`src/rtl/aes_round_sequencer_pkg.sv`:
```
// rtl/aes_round_sequencer_pkg.sv - shared AES sequencer types, block width and round-count helper
package aes_pkg;

  localparam int AES_BLOCK_W = 128;

  typedef enum logic [1:0] {
    IDLE  = 2'd0,
    ROUND = 2'd1,
    DONE  = 2'd2
  } seq_state_e;

  // Rounds required for a given key length in 32-bit words; 0 flags an illegal key length.
  function automatic int nr_for_nk(input int nk);
    case (nk)
      4:       return 10;
      6:       return 12;
      8:       return 14;
      default: return 0;
    endcase
  endfunction

endpackage

```
`src/rtl/aes_round_sequencer_if.sv`:
```
// rtl/aes_round_sequencer_if.sv - block stream, key-schedule and round-datapath signals of the sequencer
interface aes_round_sequencer_if;
  import aes_pkg::*;

  logic                   in_valid;
  logic                   in_ready;
  logic [AES_BLOCK_W-1:0] in_data;
  logic                   out_valid;
  logic                   out_ready;
  logic [AES_BLOCK_W-1:0] out_data;
  logic [3:0]             rk_idx;
  logic [AES_BLOCK_W-1:0] rk_data;
  logic [AES_BLOCK_W-1:0] dp_state;
  logic                   dp_final;
  logic [AES_BLOCK_W-1:0] dp_result;

  // Sequencer side: consumes blocks, round keys and round results.
  modport master (
    input  in_valid, in_data, out_ready, rk_data, dp_result,
    output in_ready, out_valid, out_data, rk_idx, dp_state, dp_final
  );

  // Environment side: block source/sink, key schedule and round datapath.
  modport slave (
    output in_valid, in_data, out_ready, rk_data, dp_result,
    input  in_ready, out_valid, out_data, rk_idx, dp_state, dp_final
  );

endinterface

```
`src/rtl/aes_round_sequencer.sv`:
```
// rtl/aes_round_sequencer.sv - iterative AES round controller; optional abort port under AES_SEQ_ABORT_EN
module aes_round_sequencer
  import aes_pkg::*;
#(
  parameter int NK = 4,
  parameter int NR = 10
) (
  input  logic                 clk,
  input  logic                 rst_n,
  aes_round_sequencer_if.master bus
`ifdef AES_SEQ_ABORT_EN
  ,
  input  logic                 abort
`endif
);

  // Reject key-length / round-count combinations that are not AES.
  if (NR != nr_for_nk(NK)) begin : g_bad_cfg
    $error("aes_round_sequencer: NR does not match NK");
  end

  localparam logic [3:0] NR_L = 4'(NR);

  seq_state_e             state_q;
  seq_state_e             state_d;
  logic [3:0]             rnd_q;
  logic [AES_BLOCK_W-1:0] st_q;
  logic                   kill;
  logic                   last_rnd;

`ifdef AES_SEQ_ABORT_EN
  assign kill = abort;
`else
  assign kill = 1'b0;
`endif

  assign last_rnd = (rnd_q == NR_L);

  // State register.
  always_ff @(posedge clk or negedge rst_n) begin
    if (!rst_n) begin
      state_q <= IDLE;
    end else begin
      state_q <= state_d;
    end
  end

  // Next state and registered-state output decodes; abort overrides every transition.
  always_comb begin
    state_d       = state_q;
    bus.in_ready  = 1'b0;
    bus.out_valid = 1'b0;
    bus.rk_idx    = 4'd0;
    bus.dp_final  = 1'b0;
    bus.dp_state  = st_q;
    bus.out_data  = st_q;
    case (state_q)
      IDLE: begin
        bus.in_ready = 1'b1;
        if (bus.in_valid) state_d = ROUND;
      end
      ROUND: begin
        bus.rk_idx   = rnd_q;
        bus.dp_final = last_rnd;
        if (last_rnd) state_d = DONE;
      end
      DONE: begin
        bus.out_valid = 1'b1;
        if (bus.out_ready) state_d = IDLE;
      end
      default: state_d = IDLE;
    endcase
    if (kill) state_d = IDLE;
  end

  // Cipher state and round counter: whitening on accept, datapath feedback each round.
  always_ff @(posedge clk or negedge rst_n) begin
    if (!rst_n) begin
      st_q  <= '0;
      rnd_q <= 4'd0;
    end else if (kill) begin
      st_q  <= '0;
      rnd_q <= 4'd0;
    end else begin
      case (state_q)
        IDLE: begin
          if (bus.in_valid) begin
            st_q  <= bus.in_data ^ bus.rk_data;
            rnd_q <= 4'd1;
          end
        end
        ROUND: begin
          st_q <= bus.dp_result;
          if (!last_rnd) rnd_q <= rnd_q + 4'd1;
        end
        default: ;
      endcase
    end
  end

endmodule

```
`src/flat_wrapper.sv`:
```
// flat-port wrapper written by rule: the top's interface ports become plain ports
module aes_round_sequencer_flat import aes_pkg::*;
#(
  parameter int NK = 4,
  parameter int NR = 10
)
  (clk, rst_n, bus_in_valid, bus_in_data, bus_out_ready, bus_rk_data, bus_dp_result, bus_in_ready, bus_out_valid, bus_out_data, bus_rk_idx, bus_dp_state, bus_dp_final);
  aes_round_sequencer_if bus_i ();
  input  logic clk;
  input  logic rst_n;
  input wire logic [$bits(bus_i.in_valid)-1:0] bus_in_valid;
  input wire logic [$bits(bus_i.in_data)-1:0] bus_in_data;
  input wire logic [$bits(bus_i.out_ready)-1:0] bus_out_ready;
  input wire logic [$bits(bus_i.rk_data)-1:0] bus_rk_data;
  input wire logic [$bits(bus_i.dp_result)-1:0] bus_dp_result;
  output wire logic [$bits(bus_i.in_ready)-1:0] bus_in_ready;
  output wire logic [$bits(bus_i.out_valid)-1:0] bus_out_valid;
  output wire logic [$bits(bus_i.out_data)-1:0] bus_out_data;
  output wire logic [$bits(bus_i.rk_idx)-1:0] bus_rk_idx;
  output wire logic [$bits(bus_i.dp_state)-1:0] bus_dp_state;
  output wire logic [$bits(bus_i.dp_final)-1:0] bus_dp_final;
  assign bus_i.in_valid = bus_in_valid;
  assign bus_i.in_data = bus_in_data;
  assign bus_i.out_ready = bus_out_ready;
  assign bus_i.rk_data = bus_rk_data;
  assign bus_i.dp_result = bus_dp_result;
  assign bus_in_ready = bus_i.in_ready;
  assign bus_out_valid = bus_i.out_valid;
  assign bus_out_data = bus_i.out_data;
  assign bus_rk_idx = bus_i.rk_idx;
  assign bus_dp_state = bus_i.dp_state;
  assign bus_dp_final = bus_i.dp_final;
  aes_round_sequencer #(.NK(NK), .NR(NR)) u_core (.clk(clk), .rst_n(rst_n), .bus(bus_i));
endmodule
```
`config.mk`:
```
export PLATFORM = ihp-sg13g2
export DESIGN_NAME = aes_round_sequencer_flat
export DESIGN_NICKNAME = d
export VERILOG_FILES = /design/src/rtl/aes_round_sequencer_pkg.sv /design/src/rtl/aes_round_sequencer_if.sv /design/src/rtl/aes_round_sequencer.sv /design/src/flat_wrapper.sv
export SDC_FILE = /design/constraint.sdc
export NUM_CORES = 1
export LEC_CHECK = 0
export BUFFER_PORTS_ARGS = -buffer_cell sg13g2_buf_2
export CAP_MARGIN = 20
export CORE_ASPECT_RATIO = 0.9
export CORE_MARGIN = 17
export CORE_UTILIZATION = 41
export DETAILED_ROUTE_END_ITERATION = 6
export HOLD_SLACK_MARGIN = 0.02
export PLACE_DENSITY = 0.84
export SLEW_MARGIN = 20
export SYNTH_ARGS = -nofsm -noshare
export SYNTH_HDL_FRONTEND = slang
export SYNTH_SLANG_ARGS = --single-unit
```
`constraint.sdc`:
```
create_clock -name clk -period 0.8 [get_ports clk]
set_input_delay 0.12 -clock clk [delete_from_list [all_inputs] [get_ports clk]]
set_output_delay 0.12 -clock clk [all_outputs]
set_load 0.01 [all_outputs]
```
==> results of run 1 <==
-- logic make-up after synthesis --
family,count (synthesis)
buffers and inverters,209
flip-flops,134
multiplexers,2
XOR/XNOR,128
AO/OA/AOI/OAI,134
AND/OR/NAND/NOR,411
-- routing by layer --
metal | track usage | vias to the layer above
Metal5 | 0.0005252 | -
Metal4 | 0.05539 | 206
Metal3 | 0.2847 | 2123
Metal2 | 0.5487 | 7284
Metal1 | - | 5728
-- final timing paths --
path	to	slack [ns]	cells past startpoint
worst max-delay path	bus_dp_final	-0.45	5
worst min-delay path	u_core.bus.dp_state[61]	0.05	4
worst max register to register	u_core.bus.dp_state[17]	-0.45	9
worst min register to register	u_core.bus.dp_state[103]	0.36	2
max in group asynchronous	u_core.bus.dp_state[111]	-0.03	5
min in group asynchronous	u_core.bus.dp_state[119]	0.43	3
-- metrics by stage --
stage | worst slack (ns) | std cells | power [mW]
after floorplan | -0.04687 | 1018 | 21.24
after CTS | -0.4027 | 2041 | 45.45
final | -0.4528 | 2110 | 54.82
after detailed placement | -0.2925 | 1654 | 28.51
after global placement | -0.2082 | 1652 | 28.05
after global routing | -0.4984 | 2110 | 55.56
-- layout by cell type (no fill, tap or decap) --
master / netlist / layout
mux2_1: 2 / 2
and2_1: 4 / 3
nand2_2: 0 / 1
xnor2_1: 36 / 36
buf_8: 27 / 340
nand4_1: 1 / 1
dfrbpq_1: 134 / 4
nand2b_2: 0 / 2
buf_4: 7 / 23
xor2_1: 92 / 92
dfrbpq_2: 0 / 130
nor4_2: 1 / 1
and2_2: 0 / 1
nor2b_2: 1 / 3
nand2b_1: 6 / 4
a22oi_1: 128 / 128
nand2_1: 129 / 128
o21ai_1: 6 / 6
dlygate4sd3_1: 0 / 223
nand3b_1: 39 / 39
nor2_2: 0 / 3
nand3_1: 188 / 188
nor3_2: 0 / 37
inv_2: 1 / 1
inv_1: 1 / 7
buf_16: 1 / 43
buf_1: 149 / 195
buf_2: 23 / 469
-- synthesized netlist by cell type --
cell type    n
nor2b_1      2
nand3b_1    39
buf_4        7
nor4_2       1
nor3_1      37
inv_2        1
inv_1        1
nand3_1    188
nand4_1      1
nor2_1       3
a22oi_1    128
nand2_1    129
and2_1       4
nor2b_2      1
buf_1      149
nand2b_1     6
buf_8       27
xnor2_1     36
xor2_1      92
buf_2       23
mux2_1       2
buf_16       1
o21ai_1      6
dfrbpq_1   134
-- sequential cells by signal, indices dropped and copies added, names as in the netlist --
| register | count |
|---|---|
| u_core.state_q | 2 |
| u_core.bus.dp_state | 128 |
| u_core.rnd_q | 4 |
-- power breakdown --
group | total [mW] | switching (mW) | internal (mW)
clock network | 9.16 | 3.20 | 5.96
logic | 27.8 | 11.0 | 16.8
registers | 17.8 | 3.92 | 13.9
total | 54.8 | 18.2 | 36.7
-- layout make-up --
class | count | area share
Multi-Input combinational cell | 675 | 0.2161
Clock inverter | 6 | 0.0009675
Clock buffer | 49 | 0.04456
Timing Repair Buffer | 1244 | 0.5366
Sequential cell | 134 | 0.2015
Inverter | 2 | 0.0003763
-- tightest hold or removal path: stages --
cell     delay [ns]
buf_2          0.06
xor2_1         0.06
nand3_1        0.05
nand3_1        0.08
-- repair_timing --
| action | CTS | global route |
|---|---|---|
| setup endpoints to repair | 397 | 397 |
| hold buffers | 223 | 0 |
| endpoints found under the hold margin | 131 | 0 |
| gates resized for setup | 367 | 209 |
| pin swaps | 71 | 107 |
| setup buffers | 109 | 74 |
==> results.py, run 1 <==
metrics = {
    "timing": {
        "worst_slack_ns": -0.4528,
        "whs_ns": 0.04844,
        "rsz0062_at_grt": "yes",
        "worst_pin_slew_ns": 0.2602,
        "layout_min_cycle_time_ns": 1.253,
        "drv_fanout": 1,
        "relSlewSlack": 0.8962,
        "finalHoldViolations": 0,
        "fin_tns_setup_ns": -50.00,
        "clock_skew_ns": 0.008495,
        "fin_crit_sh": 1.566,
        "max_freq_mhz": 798.2,
        "finalSetupViolCount": 332,
        "maxSlewViolCount": 0,
    },
    "detailed_routing": {
        "highest_layer": "Metal5",
        "routed_wl_um": 105700,
        "wl_metal2_um": 44620,
        "drt_iter0_markers": 2287,
        "route.vias.total": 15340,
        "route.metal4.wl_um": 21360,
        "dr.pass1.iters": 5,
        "drc_errors": 0,
        "vias_per_cell": 7.271,
        "wl_metal3_um": 38280,
        "antenna_left": 0,
        "route.detailed.wl_per_inst_um": 50.10,
    },
    "global_routing": {
        "grt_pass1_vias": 13280,
        "gr-total-overflow": 0,
        "track_usage": 0.2130,
        "grt_pass1_wl_um": 122900,
        "grt_start_max_net_pins": 17,
        "antenna_found_initial": 0,
    },
    "outcome": {
        "outcome": "finished with violations",
        "failed_checks": "fanout limit, setup timing",
    },
    "worst_setup_path": {
        "path_max_fanout": 2,
        "crit_chain": "buf_8, nand2b_2, nor4_2, buf_2, buf_8",
        "r2r-start": "u_core.state_q[1]",
        "end_kind": "output pin",
        "critical_path_class": "register to output pin",
        "cp_top_family": "buffers and inverters",
        "cp_slowest_cell": "dfrbpq_2",
        "cp_common_cell": "buf_8",
        "crit_arrival_ns": 1.13,
        "start_kind": "register",
        "critical_path_required_ns": 0.68,
        "cp-startpoint": "u_core.state_q[1]",
        "crit_buf_inv": 3,
        "slowest_delay_ns": 0.20,
    },
    "placed_design": {
        "post_dp_cell_area_um2": 21940,
        "dpl.hpwl_um": 47550,
        "gp_congestion": 0.6208,
        "io_buffers": 650,
    },
    "final_layout": {
        "area_growth_syn_to_layout_pct": 115.8,
        "fin_util": 0.9056,
        "fin_area_um2": 33760,
        "n_fill_cell": 723,
        "fin_nets": 2494,
        "drive_gt1_frac": 0.4995,
        "antenna_cells": 0,
        "multi_input_area_um2": 7294,
        "regArea_um2": 6800,
    },
    "yosys": {
        "synth-compound-area-share": 0.09228,
        "synth_area_per_cell_um2": 15.37,
        "netlist_top_cells_area": "dfrbpq_1, nand3_1, a22oi_1, xor2_1, buf_1",
        "ys.warnings.count": 1,
        "synth_seq_cells": 134,
        "syn-num-nets": 1406,
        "synth.cell_area_um2": 15640,
        "synth_largest_area_cell": "dfrbpq_1",
        "synth_cell_types": 24,
        "synthMuxAreaShare": 0.002321,
        "synth_top_area_frac": 0.4198,
        "yosys.area_share.simple": 0.2333,
        "seq_area_frac_synth": 0.4198,
        "synth_comb_area_leader": "simple AND/OR/NAND/NOR gates",
        "synthXorXnorAreaFrac": 0.1188,
        "synthCells": 1018,
    },
    "floorplan": {
        "rows": 48,
        "taps": 0,
        "die_y_um": 219.3,
        "io_pins": 651,
        "die_x_um": 239.9,
        "coreArea_um2": 37280,
        "die-area_um2": 52610,
        "start_util": 0.4196,
    },
    "min_path": {
        "min_from": "bus_rk_data[61]",
        "hp-class": "primary input to register",
    },
    "clock_network": {
        "cts.sinks": 134,
        "clkSlewWorstSetupHoldPaths_ns": 0.03,
        "clk_path_buf_depth": 3,
        "numCtsBuffers": 49,
        "cts_tree": "built",
        "clock_tree.htree_level_count": 5,
        "cts_root_buf": "buf_8",
        "clkLatencyLatePin_ns": 0.38,
    },
    "run": {
        "maxCapViolations": 0,
    },
    "power": {
        "power_density_nw_per_um2": 1624,
        "leakagePower_nw": 798.6,
        "ir_drop_uv": 28630,
    },
}
(Power assumes the default switching activity.)
==> inputs of run 2 (changes only) <==
--- a/config.mk
+++ b/config.mk
@@ -12,7 +12,7 @@
 export CORE_UTILIZATION = 41
 export DETAILED_ROUTE_END_ITERATION = 6
 export HOLD_SLACK_MARGIN = 0.02
-export PLACE_DENSITY = 0.84
+export PLACE_DENSITY = 0.89
 export SLEW_MARGIN = 20
 export SYNTH_ARGS = -nofsm -noshare
 export SYNTH_HDL_FRONTEND = slang
==> run 2 against run 1 <==
Effect of this change:
- largest cell class unchanged
- clock skew increased by 0.0011 ns
- routed wire length decreased by 8.7%
- non-clock buffer count decreased by 6
- first-iteration DRC count decreased by 0.61%
- critical path depth increased by 4
- the flow still finishes with violations (fanout limit, setup timing)
- die area unchanged
- global-route usage decreased by 2.8 points
- cell count decreased by 0.28%
- power decreased by 7.4%
- maximum frequency about the same
- count of clock-buffer cells in the layout unchanged
- sequential cell count unchanged
==> results.py, run 2 (synthesis results as in run 1) <==
metrics = {
    "timing": {
        "rsz0062_at_grt": "yes",
        "worst_pin_slew_ns": 0.2615,
        "fin_tns_setup_ns": -46.07,
        "finalHoldViolations": 0,
        "finalSetupViolCount": 257,
        "worst_slack_ns": -0.4525,
        "drv_fanout": 1,
        "max_freq_mhz": 798.4,
        "clock_skew_ns": 0.009569,
        "relSlewSlack": 0.8957,
        "fin_crit_sh": 1.566,
        "layout_min_cycle_time_ns": 1.252,
        "maxSlewViolCount": 0,
    },
    "power": {
        "p_switching_mw": 16.40,
        "p_sw_frac": 0.3230,
        "p_int_mw": 34.38,
        "leakagePower_nw": 831.3,
        "ir_drop_uv": 31070,
        "power_density_nw_per_um2": 1561,
        "combPwrFrac": 0.480,
        "pwr-share-seq": 0.346,
        "total_power_mw": 50.79,
        "clockPowerShare": 0.174,
    },
    "worst_setup_path": {
        "start_kind": "register",
        "critical_path_class": "register to register",
        "cp_slowest_cell": "nand3_1",
        "slowest_delay_ns": 0.20,
        "crit_buf_inv": 6,
        "crit_chain": "buf_1, buf_8, nor2b_2, buf_8, buf_8, buf_8, buf_2, a22oi_1, nand3_1",
        "cp_common_cell": "buf_8",
        "crit_arrival_ns": 1.45,
        "path_max_fanout": 8,
        "critical_path_required_ns": 1.00,
        "cp_top_family": "buffers and inverters",
        "end_kind": "register",
    },
    "detailed_routing": {
        "route.detailed.wl_per_inst_um": 45.86,
        "dr.pass1.iters": 7,
        "antenna_left": 0,
        "wl_metal3_um": 35470,
        "drc_errors": 0,
        "vias_per_cell": 7.023,
        "wl_metal2_um": 42360,
        "route.metal4.wl_um": 17710,
        "routed_wl_um": 96500,
        "route.vias.total": 14780,
        "drt_iter0_markers": 2273,
    },
    "floorplan": {
        "die-area_um2": 52610,
        "die_x_um": 239.9,
        "start_util": 0.4196,
        "die_y_um": 219.3,
        "io_pins": 651,
        "taps": 0,
        "rows": 48,
        "coreArea_um2": 37280,
    },
    "min_path": {
        "hp-class": "primary input to register",
    },
    "clock_network": {
        "clock_tree.htree_level_count": 5,
        "cts.sinks": 134,
        "clk_path_buf_depth": 3,
        "numCtsBuffers": 49,
        "clkSlewWorstSetupHoldPaths_ns": 0.03,
        "cts_tree": "built",
        "clkLatencyLatePin_ns": 0.37,
        "cts_root_buf": "buf_8",
    },
    "outcome": {
        "failed_checks": "fanout limit, setup timing",
        "outcome": "finished with violations",
    },
    "global_routing": {
        "grt_start_max_net_pins": 17,
        "antenna_found_initial": 0,
        "grt_pass1_wl_um": 108200,
        "gr-total-overflow": 0,
        "track_usage": 0.1849,
        "grt_pass1_vias": 12420,
    },
    "final_layout": {
        "drive_gt1_frac": 0.4943,
        "final_common_cell": "buf_2",
        "final_cell_mix": "buf_2, buf_8, dlygate4sd3_1",
        "antenna_cells": 0,
        "finalNonFillerCells": 2104,
        "fin_area_um2": 32540,
        "area_growth_syn_to_layout_pct": 108.0,
        "fin_nets": 2488,
        "largest_register_ff_count": 128,
    },
    "placed_design": {
        "post_dp_cell_area_um2": 21920,
        "dpl.hpwl_um": 48300,
        "dp_cells": 1647,
        "dp_slack_ns": -0.3539,
        "gp_congestion": 0.6534,
        "io_buffers": 650,
    },
    "run": {
        "maxCapViolations": 0,
    },
}
## run 2: changes by cell type in the layout (fill, tap and decap cells not counted), sizes merged
| cell | before | now |
|---|---|---|
| buf | 1070 | 1052 |
| dlygate4sd3 | 223 | 235 |
## run 2: final timing paths
| check | from | to | slack (ns) | cells past startpoint |
|---|---|---|---|---|
| worst min-delay path | bus_rk_data[59] | u_core.bus.dp_state[59] | 0.04 | 4 |
| worst max register to register | u_core.state_q[1] | u_core.bus.dp_state[21] | -0.45 | 9 |
| worst max-delay path | u_core.state_q[1] | u_core.bus.dp_state[21] | -0.45 | 9 |
| min in group asynchronous | rst_n | u_core.bus.dp_state[3] | 0.12 | 3 |
| worst min register to register | u_core.bus.dp_state[103] | u_core.bus.dp_state[103] | 0.36 | 2 |
| max in group asynchronous | rst_n | u_core.bus.dp_state[102] | 0.34 | 4 |
## run 2: layout make-up
| class | count | area [µm²] |
|---|---|---|
| Sequential cell | 134 | 6795 |
| Clock buffer | 49 | 1504 |
| Fill cell | 840 | 4739 |
| Multi-Input combinational cell | 675 | 7301 |
| Timing Repair Buffer | 1238 | 16880 |
| Clock inverter | 6 | 32.66 |
| Inverter | 2 | 23.59 |
## run 2: power groups by stage
stage	Clock, mW	Sequential, mW	Combinational (mW)
2_1_floorplan	0	15.4	5.83
3_3_place_gp	0	15.6	12.4
3_5_place_dp	0	15.7	12.7
4_1_cts	8.51	15.8	14.1
5_1_grt	9.07	17.7	25.0
6_report	8.83	17.6	24.4
## run 2: timing repair
item | in CTS | in global routing
pin swaps | 10 | 51
endpoints found under the setup margin | 397 | 397
resized for setup | 96 | 387
hold buffers | 218 | 17
gates cloned | 0 | 0
setup buffers | 16 | 152
hold endpoints to repair | 129 | 10
## run 2: worst register-to-register path, stage delays in order (launching register included)
cell and delay, ns:
dfrbpq_2 0.19, buf_1 0.09, buf_8 0.08, nor2b_2 0.04, buf_8 0.08, buf_8 0.09
buf_8 0.09, buf_2 0.09, a22oi_1 0.14, nand3_1 0.20
## run 2: stage by stage
stage	hold slack [ns]	utilization
floorplan	0.2170	-
global placement	0.3134	0.5876
detailed placement	0.3155	0.5880
CTS	0.02031	0.7441
global route	0.02292	0.8729
finish	0.04081	0.8729
## run 2: routing by layer
| layer | up-vias | track usage | share of wire |
|---|---|---|---|
| Metal5 | - | 0.001182 | 0.0099 |
| Metal4 | 137 | 0.04111 | 0.18 |
| Metal2 | 7028 | 0.4827 | 0.44 |
| Metal1 | 5713 | - | - |
| Metal3 | 1899 | 0.2468 | 0.37 |
==> inputs of run 3 (changes only) <==
--- a/config.mk
+++ b/config.mk
@@ -5,14 +5,15 @@
 export SDC_FILE = /design/constraint.sdc
 export NUM_CORES = 1
 export LEC_CHECK = 0
+export ABC_AREA = 1
 export BUFFER_PORTS_ARGS = -buffer_cell sg13g2_buf_2
 export CAP_MARGIN = 20
 export CORE_ASPECT_RATIO = 0.9
 export CORE_MARGIN = 17
-export CORE_UTILIZATION = 41
+export CORE_UTILIZATION = 40
 export DETAILED_ROUTE_END_ITERATION = 6
 export HOLD_SLACK_MARGIN = 0.02
-export PLACE_DENSITY = 0.89
+export PLACE_DENSITY = 0.88
 export SLEW_MARGIN = 20
 export SYNTH_ARGS = -nofsm -noshare
 export SYNTH_HDL_FRONTEND = slang
==> run 3 against run 2 <==
Effect of this change:
- synthesized cell count down 1.4%
- worst hold slack got worse by 0.011 ns
- sequential share of layout area up 0.62 points
- routed wire length shrank 6.5%
- die area is 1.0% lower
- sequential power about the same
- clock power barely moved
- core utilization decreased by 1.9 points
- cell count is 3.7% lower
- via count is 8.2% lower
- maximum frequency is 0.57% lower
- register-to-register slack about the same
- the run still ends with fanout limit, setup timing unresolved
- highest routed layer unchanged
==> results.py, run 3 <==
metrics = {
    "yosys": {
        "seq_area_frac_synth": 0.4353,
        "synth.cell_area_um2": 15080,
        "synth_largest_area_cell": "dfrbpq_1",
        "synth_most_common_cell": "o21ai_1",
        "ys.warnings.count": 1,
        "netlist_top_cells_area": "dfrbpq_1, o21ai_1, xor2_1, nand2_1, nor2_1",
        "synth_seq_cells": 134,
        "synth_top_area_frac": 0.4353,
        "ys.flop_type": "dfrbpq_1",
        "syn-num-nets": 1392,
        "synthCells": 1004,
        "synth_cell_types": 20,
        "synthTopCellsByCount": "o21ai_1, nand2_1, nor2_1",
        "synth_area_per_cell_um2": 15.02,
    },
    "run": {
        "maxCapViolations": 0,
    },
    "clock_network": {
        "clkLatencyLatePin_ns": 0.37,
        "numCtsBuffers": 49,
        "cts_tree": "built",
        "cts.sinks": 134,
        "clock_tree.htree_level_count": 5,
        "clkSlewWorstSetupHoldPaths_ns": 0.03,
        "clk_path_buf_depth": 3,
        "cts_root_buf": "buf_8",
    },
    "timing": {
        "layout_min_cycle_time_ns": 1.260,
        "fin_crit_sh": 1.575,
        "maxSlewViolCount": 0,
        "max_freq_mhz": 793.8,
        "rsz0062_at_grt": "yes",
        "worst_slack_ns": -0.4597,
        "relSlewSlack": 0.8980,
        "finalSetupViolCount": 261,
        "drv_fanout": 1,
        "finalHoldViolations": 0,
        "worst_pin_slew_ns": 0.2557,
        "clock_skew_ns": 0.006622,
        "fin_tns_setup_ns": -51.86,
    },
    "floorplan": {
        "coreArea_um2": 37010,
        "start_util": 0.4074,
        "die-area_um2": 52080,
        "rows": 48,
        "taps": 0,
        "io_pins": 651,
        "die_x_um": 238.7,
        "die_y_um": 218.2,
    },
    "worst_setup_path": {
        "path_max_fanout": 5,
        "reg2reg_slack_ns": -0.46,
        "r2r-start": "u_core.state_q[0]",
        "cp_top_family": "buffers and inverters",
        "slowest_delay_ns": 0.20,
        "start_kind": "register",
        "cp_common_cell": "buf_8",
        "end_kind": "register",
        "rr_endpoint": "u_core.bus.dp_state[73]",
        "critical_path_required_ns": 1.00,
        "r2r.worst_path.cells": 8,
        "crit_buf_inv": 5,
        "critical_path_class": "register to register",
        "cp_slowest_cell": "dfrbpq_2",
        "crit_arrival_ns": 1.46,
        "crit_chain": "buf_8, o21ai_1, buf_2, buf_8, buf_8, buf_8, nand2_1, o21ai_1",
    },
    "final_layout": {
        "drive_gt1_frac": 0.4951,
        "fin_area_um2": 31610,
        "area_growth_syn_to_layout_pct": 109.6,
        "regArea_um2": 6799,
        "n_fill_cell": 882,
        "multi_input_area_um2": 6399,
        "largest_register_ff_count": 128,
        "final_cell_mix": "buf_2, buf_8, o21ai_1",
        "antenna_cells": 0,
        "final_common_cell": "buf_2",
        "fin_nets": 2410,
    },
    "detailed_routing": {
        "dr.pass1.iters": 5,
        "vias_per_cell": 6.698,
        "drc_errors": 0,
        "drt_iter0_markers": 1647,
        "antenna_left": 0,
        "route.detailed.wl_per_inst_um": 44.56,
        "routed_wl_um": 90270,
        "route.vias.total": 13570,
    },
    "global_routing": {
        "grt_start_max_net_pins": 17,
        "gr-total-overflow": 0,
        "grt_pass1_vias": 11490,
        "grt_pass1_wl_um": 99910,
        "antenna_found_initial": 0,
        "track_usage": 0.1731,
    },
    "power": {
        "power_density_nw_per_um2": 1666,
        "ir_drop_uv": 78540,
        "leakagePower_nw": 864.9,
    },
    "placed_design": {
        "dpl.hpwl_um": 44940,
        "post_dp_cell_area_um2": 21300,
        "io_buffers": 650,
        "gp_congestion": 0.6460,
    },
    "outcome": {
        "failed_checks": "fanout limit, setup timing",
        "outcome": "finished with violations",
    },
    "min_path": {
        "min_to": "u_core.bus.dp_state[10]",
        "whs_path_depth": 4,
        "hp-class": "primary input to register",
        "min_from": "bus_rk_data[10]",
    },
}
## run 3: worst max-delay path by stage
stage | start | to | slack (ns) | cells after the start
global route | u_core.state_q[1] | u_core.bus.dp_state[89] | -0.50 | 10
CTS | u_core.state_q[1] | bus_dp_final | -0.42 | 6
detailed placement | u_core.state_q[0] | u_core.bus.dp_state[77] | -0.49 | 8
floorplan | u_core.state_q[0] | u_core.bus.dp_state[82] | -0.09 | 8
finish | u_core.state_q[0] | u_core.bus.dp_state[73] | -0.46 | 8
global placement | u_core.state_q[0] | u_core.bus.dp_state[38] | -0.26 | 6
## run 3: repair_timing
item / CTS / global route
pin swaps: 9 / 41
gates resized for setup: 63 / 403
endpoints found under the setup margin: 370 / 397
endpoints found under the hold margin: 131 / 0
hold buffers: 220 / 0
setup buffers: 22 / 108
## run 3: final cells by class
class	count	area share
Timing Repair Buffer	1154	0.5309
Multi-Input combinational cell	673	0.2025
Inverter	10	0.002985
Clock inverter	6	0.001033
Clock buffer	49	0.04759
Sequential cell	134	0.2151
## run 3: metal layers
| metal | share of wire | up-vias | global-route usage | wire length [µm] |
|---|---|---|---|---|
| Metal2 | 0.46 | 6561 | 0.4548 | 41950 |
| Metal4 | 0.17 | 71 | 0.03843 | 15650 |
| Metal1 | - | 5295 | - | - |
| Metal3 | 0.36 | 1643 | 0.2306 | 32170 |
| Metal5 | 0.0055 | - | 0 | 493 |
## run 3: through the flow
stage	cells	total power [mW]	hold WS, ns	util	worst slack, ns
detailed placement	1632	29.44	0.2951	0.5755	-0.4931
finish	2026	52.65	0.02992	0.8540	-0.4597
CTS	1928	39.30	0.02041	0.7275	-0.4202
global route	2026	53.74	0.01634	0.8540	-0.4953
floorplan	1004	21.81	0.2170	-	-0.08738
global placement	1629	28.99	0.2899	0.5750	-0.2551
## run 3: logic make-up after synthesis
group,count (synthesis),share of synthesized area
buffers and inverters,197,0.1458
AOI/OAI and AO/OA,258,0.1552
DFF,134,0.4353
and+or+nand+nor,286,0.1395
xor gates and xnor gates,129,0.1242
## run 3: power by group
group	switching [mW]	internal, mW	total [mW]
Combinational	10.1	16.0	26.0
Clock	2.91	5.95	8.86
Sequential	3.63	14.1	17.7
Total	16.6	36.1	52.7
## run 3: tightest hold or removal path: stages
cell and delay [ns]:
buf_2 0.05, xor2_1 0.06, nor2_1 0.06, o21ai_1 0.06
